<file path="src/rtl/add_sub_pkg.sv">
// Shared constants for the single-precision add/sub datapath.
package add_sub_pkg;

  localparam int unsigned EXP_W  = 8;
  localparam int unsigned FRAC_W = 23;
  localparam int unsigned SIG_W  = 24;
  localparam int unsigned LZC_W  = $clog2(SIG_W + 1);

  localparam logic [EXP_W-1:0] EXP_MAX = 8'hFF;
  localparam logic [31:0]      QNAN    = 32'h7FC00000;

endpackage

</file>
<file path="src/rtl/fp_normalize.sv">
// Left-normalizes a significand by its leading-zero count and adjusts the exponent to match.
module fp_normalize
  import add_sub_pkg::*;
(
  input  logic        [SIG_W-1:0]  sig,
  input  logic        [EXP_W:0]    exp,
  output logic        [FRAC_W-1:0] frac,
  output logic signed [EXP_W+2:0]  exp_out,
  output logic                     is_zero
);

  logic [LZC_W-1:0] lzc;
  logic             found;
  logic [SIG_W-1:0] shifted;

  always_comb begin
    lzc   = '0;
    found = 1'b0;
    for (int i = SIG_W - 1; i >= 0; i--) begin
      if (!found) begin
        if (sig[i]) found = 1'b1;
        else        lzc   = lzc + 5'd1;
      end
    end
  end

  always_comb begin
    shifted = sig << lzc;
    frac    = shifted[FRAC_W-1:0];
    // After shifting, the top bit is set exactly when the input was non-zero.
    is_zero = ~shifted[SIG_W-1];
    exp_out = $signed({2'b00, exp}) - $signed({6'b000000, lzc});
  end

endmodule

</file>
<file path="src/rtl/add_sub.sv">
// Single-precision floating-point adder/subtractor, truncating, one registered output stage.
module add_sub
  import add_sub_pkg::*;
(
  input  logic        clk,
  input  logic        rst,
  input  logic [31:0] A,
  input  logic [31:0] B,
  input  logic        sign,
  output logic [31:0] Result,
  output logic        Exception,
  output logic        zero
);

  logic [EXP_W-1:0] ea, eb, e_big, e_small, ediff;
  logic [SIG_W-1:0] siga, sigb, sig_big, sig_small, sig_small_sh, sig_pre;
  logic             sa, sb, a_big, s_big, special;
  logic [SIG_W:0]   sum;
  logic [EXP_W:0]   exp_pre;

  logic [FRAC_W-1:0]      n_frac;
  logic signed [EXP_W+2:0] n_exp;
  logic                   n_zero;

  logic [31:0] result_d;
  logic        exception_d, zero_d;

  // Denormals are flushed to zero: a zero exponent field drops the hidden bit too.
  always_comb begin
    ea      = A[30:23];
    eb      = B[30:23];
    siga    = (ea == '0) ? '0 : {1'b1, A[FRAC_W-1:0]};
    sigb    = (eb == '0) ? '0 : {1'b1, B[FRAC_W-1:0]};
    sa      = A[31];
    sb      = B[31] ^ sign;
    special = (ea == EXP_MAX) || (eb == EXP_MAX);

    a_big     = (ea > eb) || ((ea == eb) && (siga >= sigb));
    e_big     = a_big ? ea : eb;
    e_small   = a_big ? eb : ea;
    sig_big   = a_big ? siga : sigb;
    sig_small = a_big ? sigb : siga;
    s_big     = a_big ? sa : sb;
    ediff     = e_big - e_small;

    sig_small_sh = ({24'd0, ediff} >= SIG_W) ? '0 : (sig_small >> ediff);

    sum     = {1'b0, sig_big} + {1'b0, sig_small_sh};
    sig_pre = sig_big - sig_small_sh;
    exp_pre = {1'b0, e_big};
    if (sa == sb) begin
      if (sum[SIG_W]) begin
        sig_pre = sum[SIG_W:1];
        exp_pre = {1'b0, e_big} + 9'd1;
      end else begin
        sig_pre = sum[SIG_W-1:0];
      end
    end
  end

  fp_normalize u_norm (
    .sig     (sig_pre),
    .exp     (exp_pre),
    .frac    (n_frac),
    .exp_out (n_exp),
    .is_zero (n_zero)
  );

  always_comb begin
    result_d    = {s_big, n_exp[EXP_W-1:0], n_frac};
    exception_d = 1'b0;
    zero_d      = 1'b0;
    if (special) begin
      result_d    = QNAN;
      exception_d = 1'b1;
    end else if (n_zero || (n_exp <= 11'sd0)) begin
      result_d = '0;
      zero_d   = 1'b1;
    end else if (n_exp >= 11'sd255) begin
      result_d    = {s_big, EXP_MAX, 23'd0};
      exception_d = 1'b1;
    end
  end

  always_ff @(posedge clk) begin
    if (rst) begin
      Result    <= '0;
      Exception <= 1'b0;
      zero      <= 1'b0;
    end else begin
      Result    <= result_d;
      Exception <= exception_d;
      zero      <= zero_d;
    end
  end

endmodule

</file>
<file path="config.mk">
export PLATFORM = asap7
export DESIGN_NAME = add_sub
export DESIGN_NICKNAME = d
export VERILOG_FILES = /design/src/rtl/add_sub_pkg.sv /design/src/rtl/fp_normalize.sv /design/src/rtl/add_sub.sv
export SDC_FILE = /design/constraint.sdc
export NUM_CORES = 1
export LEC_CHECK = 0
export BUFFER_PORTS_ARGS = -buffer_cell BUFx2_ASAP7_75t_R
export CAP_MARGIN = 30
export CORE_MARGIN = 2
export CORE_UTILIZATION = 35
export CORNER = WC
export DETAILED_ROUTE_END_ITERATION = 16
export GPL_ROUTABILITY_DRIVEN = 0
export HOLD_SLACK_MARGIN = 8.0
export PLACE_DENSITY = 0.57
export SLEW_MARGIN = 20
export SYNTH_ARGS = -nofsm -noshare
export SYNTH_HDL_FRONTEND = slang
export SYNTH_HIERARCHICAL = 1
export SYNTH_MINIMUM_KEEP_SIZE = 0
export SYNTH_SLANG_ARGS = --single-unit
</file>
<file path="constraint.sdc">
# times in ps, capacitances in fF
create_clock -name clk -period 2670 [get_ports clk]
set_input_delay 133.5 -clock clk [delete_from_list [all_inputs] [get_ports clk]]
set_output_delay 133.5 -clock clk [all_outputs]
set_load 1 [all_outputs]
</file>
==> qor.txt, run 1 <==
first-pass GRT wire length = 7701 µm
Slew @ Worst Pin = 223.8 ps
TritonCTS clock tree = built
fraction of registers with async set/reset = 0%
crit start category = input pin
DP HPWL = 4279 µm
Routed WL = 5100 µm
Yosys cell types = 52
Max Fclk = 385.3 MHz
Hold Crit Class = input pin to flop
GRT Util Overall = 8.264%
DR WL/cell = 2.727 µm
fin crit share = 97.20%
static leakage = 2088 nW
WP data required = 2730 ps
Worst path slowest cell = OR5x1
nets = 1776
Sum Neg Setup Slack = 0 ps
Die Footprint = 702.0 µm²
pre-CTS setup slack = -18.66 ps
wl on M2 = 1963 µm
CTS Buffer Depth = 2
FP Rows = 82
Post-DP Area = 185.8 µm²
total CTS buffers = 5
dpl cells = 1859
Design Area, Final = 187.4 µm²
status = finished clean
Die H = 26.50 µm
DRC Markers = 0
Post-Syn Area = 177.1 µm²
CP bufs+invs = 7
CP dominant cell by count = AO21x1
final total power = 0.1906 mW
root buf cell = BUFx8
# diodes = 0
Slew Limit Headroom = 30.07%
H-tree lvl count = 2
Fillers = 2525
Worst setup EP type = flop
ANT nets after route = 0
CTS sink cnt = 34
critical path type = input pin to flop
DR pass1 iterations = 6
Max FO, Critical Path = 29
vias in the first global route = 14.09k
Final Setup Violations = 0
Seq cells post-synth = 34
Slew Viols, Final = 0
Max VDD drop = 355.2 µV
largest net degree at the start of global routing = 38
Max-Cap Viols = 0
total gr overflow = 0
Mapped Nets = 1705
CP arrival = 2655 ps
area grow syn2layout = 5.819%
ys flop type = DFFHQNx1
die width = 26.50 µm
synthesized instance count = 1635
Synth Area per Inst = 0.1083 µm²
Crit path max-delay family = simple AND/OR/NAND/NOR gates
slowest stage delay, CP = 84 ps
M3 routed WL = 2630 µm
Final Non-Filler Cells = 1870
initial core utilization = 35.70%
pwr dens = 1017 mW/mm²
warnings from Yosys = 33
Reg clk slew, reported paths = 20 ps
share of post-route cells with drive strength above 1 = 42.44%
# IOs = 101
Final min period = 2595 ps
drt first-iter violations = 390
DR vias/cell = 8.688
Vias = 16.25k
core footprint = 496.2 µm²
wire length on M4 = 438 µm
PortBufs = 100
final hold vios = 0
RSZ-0062 raised after global routing = no
sequential share of the synthesized area = 5.597%
post-layout worst setup margin = 74.82 ps
-- synth_stat cells (7+ instances only) --
| cell type | n | share of area (%) |
|---|---|---|
| AND2x2 | 123 | 6.1 |
| XOR2x2 | 19 | 1.7 |
| AO211x2 | 30 | 4.0 |
| OR2x2 | 54 | 2.7 |
| AO21x1 | 184 | 9.1 |
| AND3x1 | 114 | 5.6 |
| NOR2x1 | 55 | 2.7 |
| OAI21x1 | 51 | 3.4 |
| OR4x1 | 40 | 2.3 |
| BUFx2 | 93 | 3.8 |
| AO221x1 | 42 | 3.5 |
| NAND3x1 | 7 | 0.63 |
| BUFx3 | 14 | 0.69 |
| OA21x2 | 86 | 5.0 |
| OA211x2 | 62 | 4.1 |
| AO32x1 | 23 | 1.5 |
| AOI21x1 | 48 | 3.2 |
| OR3x1 | 93 | 4.6 |
| BUFx6f | 9 | 0.74 |
| MAJx2 | 42 | 3.1 |
| AOI221x1 | 10 | 1.2 |
| OR5x1 | 11 | 0.72 |
| AND4x1 | 21 | 1.2 |
| AOI22x1 | 8 | 0.66 |
| OA31x2 | 8 | 0.99 |
| XNOR2x2 | 72 | 6.5 |
| NOR3x1 | 9 | 0.81 |
| AOI211x1 | 9 | 0.89 |
| NAND2x1 | 86 | 4.2 |
| AO22x1 | 21 | 1.6 |
| INVx1 | 106 | 2.6 |
| DFFHQNx1 | 34 | 5.6 |
-- placed cells by master (no fill, tap or decap), types with 4 or more instances in the layout --
cell and count:
AO21x1 181, AND2x2 123, AND5x1 4, NAND2x1 86, MAJx2 42, OAI22x1 4
AOI221x1 10, OA21x2 86, AO221x1 42, NOR2x1 53, DFFHQNx1 34, AND3x1 114
AOI21x1 48, AOI22x1 8, INVx1 105, AO222x2 6, BUFx8 5, XOR2x2 19
AO22x1 21, AOI211x1 9, OA211x2 62, NOR3x1 9, OR3x1 94, OR5x1 11
AND4x1 21, BUFx3 9, XNOR2x2 72, BUFx2 165, AO32x1 23, NAND3x1 7
OR4x1 40, OA31x2 8, AO31x2 6, OR2x2 53, BUFx4f 4, AO211x2 30
OAI21x1 51
-- sequential cells by signal, summed over array words and instances (netlist names) --
signal	cells
Exception	1
zero	1
Result	32
-- cells by family after synthesis --
logic type | Yosys count | share of synthesized area, %
buf+inv | 227 | 8.174
flops | 34 | 5.597
xor+xnor | 95 | 8.634
fa+ha+maj | 45 | 3.457
simple gates | 623 | 32.36
compound gates | 611 | 41.77
-- path summary, 6_finish.rpt --
kind	start	to	cells past startpoint	slack, ps
max	A[30]	Result[6]$_SDFF_PP0_	50	75
min	rst	zero$_SDFF_PP0_	3	113
-- routing by layer --
| metal | GRT usage [%] | share of wire [%] | vias up |
|---|---|---|---|
| M1 | - | - | 6197 |
| M2 | 19.37 | 38 | 8989 |
| M3 | 17.90 | 52 | 989 |
| M4 | 1.431 | 8.6 | 71 |
| M5 | 0.7924 | 1.3 | 0 |
| M6 | 0 | 0 | 0 |
| M7 | 0 | 0 | - |
-- final cells by class --
class	count	area, µm²	share of cell area (%)
multi-input cells	1375	153.0	81.64
repair buffers	183	13.95	7.444
flip-flops and latches	34	9.914	5.289
well taps	164	4.782	2.551
inverters	107	4.709	2.512
clock buffers	6	0.9914	0.5289
clock inverters	1	0.07290	0.03889
-- power breakdown --
part / internal [mW] / switching, mW / total, mW
Combinational: 0.0777 / 0.0814 / 0.161
Sequential: 0.0187 / 0.00108 / 0.0199
Clock: 0.00562 / 0.00404 / 0.00969
-- repair_timing --
item | in CTS | in global routing
setup buffers | 0 | 3
resized for setup | 0 | 8
hold buffers | 0 | 0
setup endpoints to repair | 0 | 32
-- through the flow --
step	utilization [%]	hold WS (ps)
2_1_floorplan	-	142.4
3_3_place_gp	37.45	184.9
3_5_place_dp	37.45	183.5
4_1_cts	37.67	111.3
5_1_grt	37.78	113.1
6_report	37.78	112.7
No activity file was read; power rests on OpenSTA's default activity.
==> inputs of run 2 (changes only) <==
==> constraint.sdc (replaced) <==
# times in ps, capacitances in fF
create_clock -name clk -period 2670 [get_ports clk]
set_input_delay 801 -clock clk [delete_from_list [all_inputs] [get_ports clk]]
set_output_delay 801 -clock clk [all_outputs]
set_load 1 [all_outputs]
==> qor.txt, run 2 (synthesized netlist as in run 1, its figures left out) <==
Worst setup EP type = flop
DR vias/cell = 7.504 (-14%)
status = complete, but fails checks
Die Footprint = 702.0 µm² (unchanged)
RSZ-0062 raised after global routing = yes
PortBufs = 100 (unchanged)
root buf cell = BUFx8
fin crit share = 114.8% (+18 points)
Slew Limit Headroom = 27.81% (-2.3 points)
WHS Path Cells = 3 (unchanged)
CTS Hold Bufs = 0 (unchanged)
pwr dens = 958.4 mW/mm² (-5.7%)
DP HPWL = 4698 µm (+9.8%)
Routed WL = 5374 µm (+5.4%)
Design Area, Final = 228.7 µm² (+22%)
crit start category = input pin
hold endpoint = zero$_SDFF_PP0_
slowest stage delay, CP = 84 ps (about the same)
critical path type = input pin to flop
final total power = 0.2192 mW (+15%)
H-tree lvl count = 2 (unchanged)
initial core utilization = 35.70% (unchanged)
static leakage = 2816 nW (+35%)
Hold Crit Start = rst
area grow syn2layout = 29.13%
Max-Cap Viols = 0 (unchanged)
total CTS buffers = 5 (unchanged)
DRC Markers = 0 (unchanged)
Max Fclk = 326.2 MHz (-15%)
dpl cells = 2380 (+28%)
first-pass GRT wire length = 8242 µm (+7.0%)
ANT nets after route = 0 (unchanged)
total gr overflow = 0 (unchanged)
failing checks = setup timing
GRT Util Overall = 8.796% (+0.53 points)
Final Setup Violations = 34 (+34)
largest net degree at the start of global routing = 35 (-7.9%)
most frequent cells in the layout = BUFx2 (636), AO21x1 (181), AND2x2 (123), AND3x1 (114), INVx1 (105)
Final Non-Filler Cells = 2404 (+29%)
post-layout worst setup margin = -396.0 ps (-470.8 ps)
Reg clk slew, reported paths = 20 ps (about the same)
# IOs = 101 (unchanged)
final hold vios = 0 (unchanged)
Final Util = 46.10% (+8.3 points)
DR pass1 iterations = 4 (-2)
Max VDD drop = 570.6 µV (+61%)
die width = 26.50 µm (unchanged)
share of post-route cells with drive strength above 1 = 56.16% (+14 points)
Final min period = 3066 ps (+470.8 ps)
Post-DP Area = 225.5 µm² (+21%)
pre-CTS setup slack = -472.4 ps (-453.8 ps)
drt first-iter violations = 407 (+4.4%)
vias in the first global route = 16.35k (+16%)
Max FO, Critical Path = 8 (-72%)
Vias = 18.04k (+11%)
core footprint = 496.2 µm² (unchanged)
FP Rows = 82 (unchanged)
WP data required = 2731 ps (+2 ps)
TritonCTS clock tree = built
nets = 2310 (+30%)
CTS sink cnt = 34 (unchanged)
Hold Crit Class = input pin to flop
Worst path slowest cell = OR5x1
CTS Buffer Depth = 2 (unchanged)
Largest register FFs = 32 (unchanged)
Slew @ Worst Pin = 231.0 ps (+7.245 ps)
worst hold slack = 778.4 ps (+665.7 ps)
Slew Viols, Final = 0 (unchanged)
Top reg by flops = Result
Sum Neg Setup Slack = -13292 ps (-13292 ps)
commonest non-fill, non-tap cell in the layout = BUFx2
# diodes = 0 (unchanged)
Die H = 26.50 µm (unchanged)
top flop regs = Result: 32 flops, Exception: 1 flops, zero: 1 flops
DR WL/cell = 2.235 µm (-18%)
CP arrival = 3127 ps (+473 ps)
[run 2: changes by cell type in the layout (fill, tap and decap cells not counted), sizes merged]
cell  delta
AO21     +1
BUF    +533
[run 2: worst max path at each step]
stage	startpoint	endpoint	slack (ps)	cells past startpoint
finish	A[24]	Result[28]$_SDFF_PP0_	-396	52
global route	A[30]	Result[22]$_SDFF_PP0_	-463	50
CTS	A[29]	Result[28]$_SDFF_PP0_	-404	50
detailed placement	A[28]	Result[28]$_SDFF_PP0_	-472	51
global placement	A[28]	Result[30]$_SDFF_PP0_	-457	51
floorplan	A[29]	Result[23]$_SDFF_PP0_	-615	59
[run 2: area by class of cell]
class	instances	area, µm²
inverters	107	4.709
multi-input cells	1376	153.2
flip-flops and latches	34	9.914
fillers	2699	267.4
clock inverters	1	0.07290
repair buffers	716	55.08
well taps	164	4.782
clock buffers	6	0.9914
[run 2: critical path, delay by kind of cell]
family	cells	cell delay (ps)
AOI/OAI and AO/OA	17	766
xor gates and xnor gates	2	97
and+or+nand+nor	19	972
buffers and inverters	9	267
adders and majority gates	5	214
[run 2: report_power, final]
part	switching (mW)	internal [mW]	leakage, nW
Clock	0.00389	0.00562	19.4
Combinational	0.0872	0.100	2700
Sequential	0.000970	0.0187	96.0
[run 2: per-layer routing]
metal	GRT usage, %	vias to the layer above	routed length [µm]
M3	20.12	944	2844
M4	1.596	76	442
M2	19.06	9752	1983
M7	0	-	0
M5	1.115	0	104
M6	0	0	0
M1	-	7268	-
[run 2: timing repair]
| item | 4_1_cts | 5_1_grt |
|---|---|---|
| setup buffers | 8 | 4 |
| cloned | 5 | 0 |
| pin swaps | 11 | 10 |
| setup endpoints to repair | 34 | 34 |
| gates resized for setup | 23 | 5 |
==> inputs of run 3 (changes only) <==
--- a/config.mk
+++ b/config.mk
@@ -5,16 +5,16 @@
 export SDC_FILE = /design/constraint.sdc
 export NUM_CORES = 1
 export LEC_CHECK = 0
-export BUFFER_PORTS_ARGS = -buffer_cell BUFx2_ASAP7_75t_R
 export CAP_MARGIN = 30
 export CORE_MARGIN = 2
 export CORE_UTILIZATION = 35
 export CORNER = WC
 export DETAILED_ROUTE_END_ITERATION = 16
+export DONT_BUFFER_PORTS = 1
 export GPL_ROUTABILITY_DRIVEN = 0
 export HOLD_SLACK_MARGIN = 8.0
-export PLACE_DENSITY = 0.57
-export SLEW_MARGIN = 20
+export PLACE_DENSITY = 0.55
+export SLEW_MARGIN = 40
 export SYNTH_ARGS = -nofsm -noshare
 export SYNTH_HDL_FRONTEND = slang
 export SYNTH_HIERARCHICAL = 1
==> qor.txt, run 3 (synthesized netlist as in run 1, its figures left out) <==
pwr dens = 984.3 mW/mm² (+2.7%)
Design Area, Final = 219.5 µm² (-4.0%)
Vias = 17.63k (-2.3%)
RSZ-0062 raised after global routing = yes
core footprint = 496.2 µm² (unchanged)
DP HPWL = 4750 µm (+1.1%)
Final Non-Filler Cells = 2272 (-5.5%)
FP Rows = 82 (unchanged)
CP bufs+invs = 6 (-3)
Max Fclk = 330.0 MHz (+1.2%)
status = complete, but fails checks
# IOs = 101 (unchanged)
Max VDD drop = 643.1 µV (+13%)
Final Util = 44.23% (-1.9 points)
commonest non-fill, non-tap cell in the layout = BUFx2
DR WL/cell = 2.422 µm (+8.3%)
Fillers = 2671 (-1.0%)
post-layout worst setup margin = -360.0 ps (+36.00 ps)
TritonCTS clock tree = built
PortBufs = 0 (-100%)
CP dominant cell by count = OR4x1
CTS Hold Bufs = 0 (unchanged)
drt first-iter violations = 389 (-4.4%)
largest net degree at the start of global routing = 35 (unchanged)
H-tree lvl count = 2 (unchanged)
failing checks = setup timing
Hold Crit Class = input pin to flop
Slew @ Worst Pin = 161.6 ps (-69.41 ps)
first-pass GRT wire length = 8284 µm (+0.51%)
worst hold slack = 741.3 ps (-37.13 ps)
final hold vios = 0 (unchanged)
root buf cell = BUFx8
Slew Viols, Final = 0 (unchanged)
Final min period = 3030 ps (-36.00 ps)
WP data required = 2732 ps (about the same)
Post-DP Area = 214.3 µm² (-5.0%)
Worst setup EP type = flop
Crit path max-delay family = simple AND/OR/NAND/NOR gates
fin crit share = 113.5% (-1.3 points)
pre-CTS setup slack = -451.6 ps (+20.82 ps)
Top reg by flops = Result
DRC Markers = 0 (unchanged)
most frequent cells in the layout = BUFx2 (497), AO21x1 (182), AND2x2 (123), AND3x1 (114), INVx1 (105)
Routed WL = 5503 µm (+2.4%)
Max FO, Critical Path = 8 (unchanged)
Max-Cap Viols = 0 (unchanged)
Slew Limit Headroom = 49.50% (+22 points)
Sum Neg Setup Slack = -11944 ps (+1348 ps)
Largest register FFs = 32 (unchanged)
critical path type = input pin to flop
initial core utilization = 35.70% (unchanged)
Reg clk slew, reported paths = 20 ps (about the same)
Die Footprint = 702.0 µm² (unchanged)
DR pass1 iterations = 5 (+1)
static leakage = 2703 nW (-4.0%)
dpl cells = 2224 (-6.6%)
# diodes = 0 (unchanged)
ANT nets after route = 0 (unchanged)
area grow syn2layout = 23.90%
CTS sink cnt = 34 (unchanged)
final total power = 0.2160 mW (-1.5%)
Final Setup Violations = 34 (unchanged)
nets = 2177 (-5.8%)
Die H = 26.50 µm (unchanged)
crit start category = input pin
die width = 26.50 µm (unchanged)
DR vias/cell = 7.761 (+3.4%)
CP arrival = 3092 ps (-36 ps)
slowest stage delay, CP = 80 ps (-4 ps)
GRT Util Overall = 8.963% (+0.17 points)
total gr overflow = 0 (unchanged)
vias in the first global route = 15.83k (-3.2%)
CTS Buffer Depth = 2 (unchanged)
total CTS buffers = 5 (unchanged)
top flop regs = Result: 32 flops, Exception: 1 flops, zero: 1 flops
Worst path slowest cell = OR5x1
share of post-route cells with drive strength above 1 = 53.46% (-2.7 points)
==> run 3: final cells by class <==
class | instances | area, µm² | area share, %
clock buffers | 8 | 1.268 | 0.5780
inverters | 107 | 4.709 | 2.146
multi-input cells | 1376 | 153.2 | 69.80
flip-flops and latches | 34 | 9.914 | 4.517
well taps | 164 | 4.782 | 2.179
repair buffers | 583 | 45.61 | 20.78
==> run 3: path summary, 6_finish.rpt <==
path	start	end	slack (ps)	cells after the start
max	A[27]	Result[25]$_SDFF_PP0_	-360	50
min	rst	zero$_SDFF_PP0_	741	2
==> run 3: layer usage <==
metal | up-vias | track usage [%] | part of all wire [%] | wire length [µm]
M4 | 83 | 2.352 | 9.6 | 530
M2 | 9543 | 19.13 | 36 | 2006
M3 | 1006 | 20.35 | 52 | 2877
M6 | 0 | 0 | 0 | 0
M7 | - | 0 | 0 | 0
M1 | 7001 | - | - | -
M5 | 0 | 0.9453 | 1.6 | 89
==> run 3: power breakdown <==
group,total (mW),internal (mW),switching [mW]
combinational,0.185,0.0969,0.0858
sequential,0.0198,0.0187,0.00101
clock,0.0110,0.00700,0.00393
==> run 3: timing repair <==
item                       CTS  global route
resized for setup           24             7
setup buffers               24             9
cloned                       4             3
setup endpoints to repair   34            34
pin swaps                   27             2
hold endpoints to repair     0             0
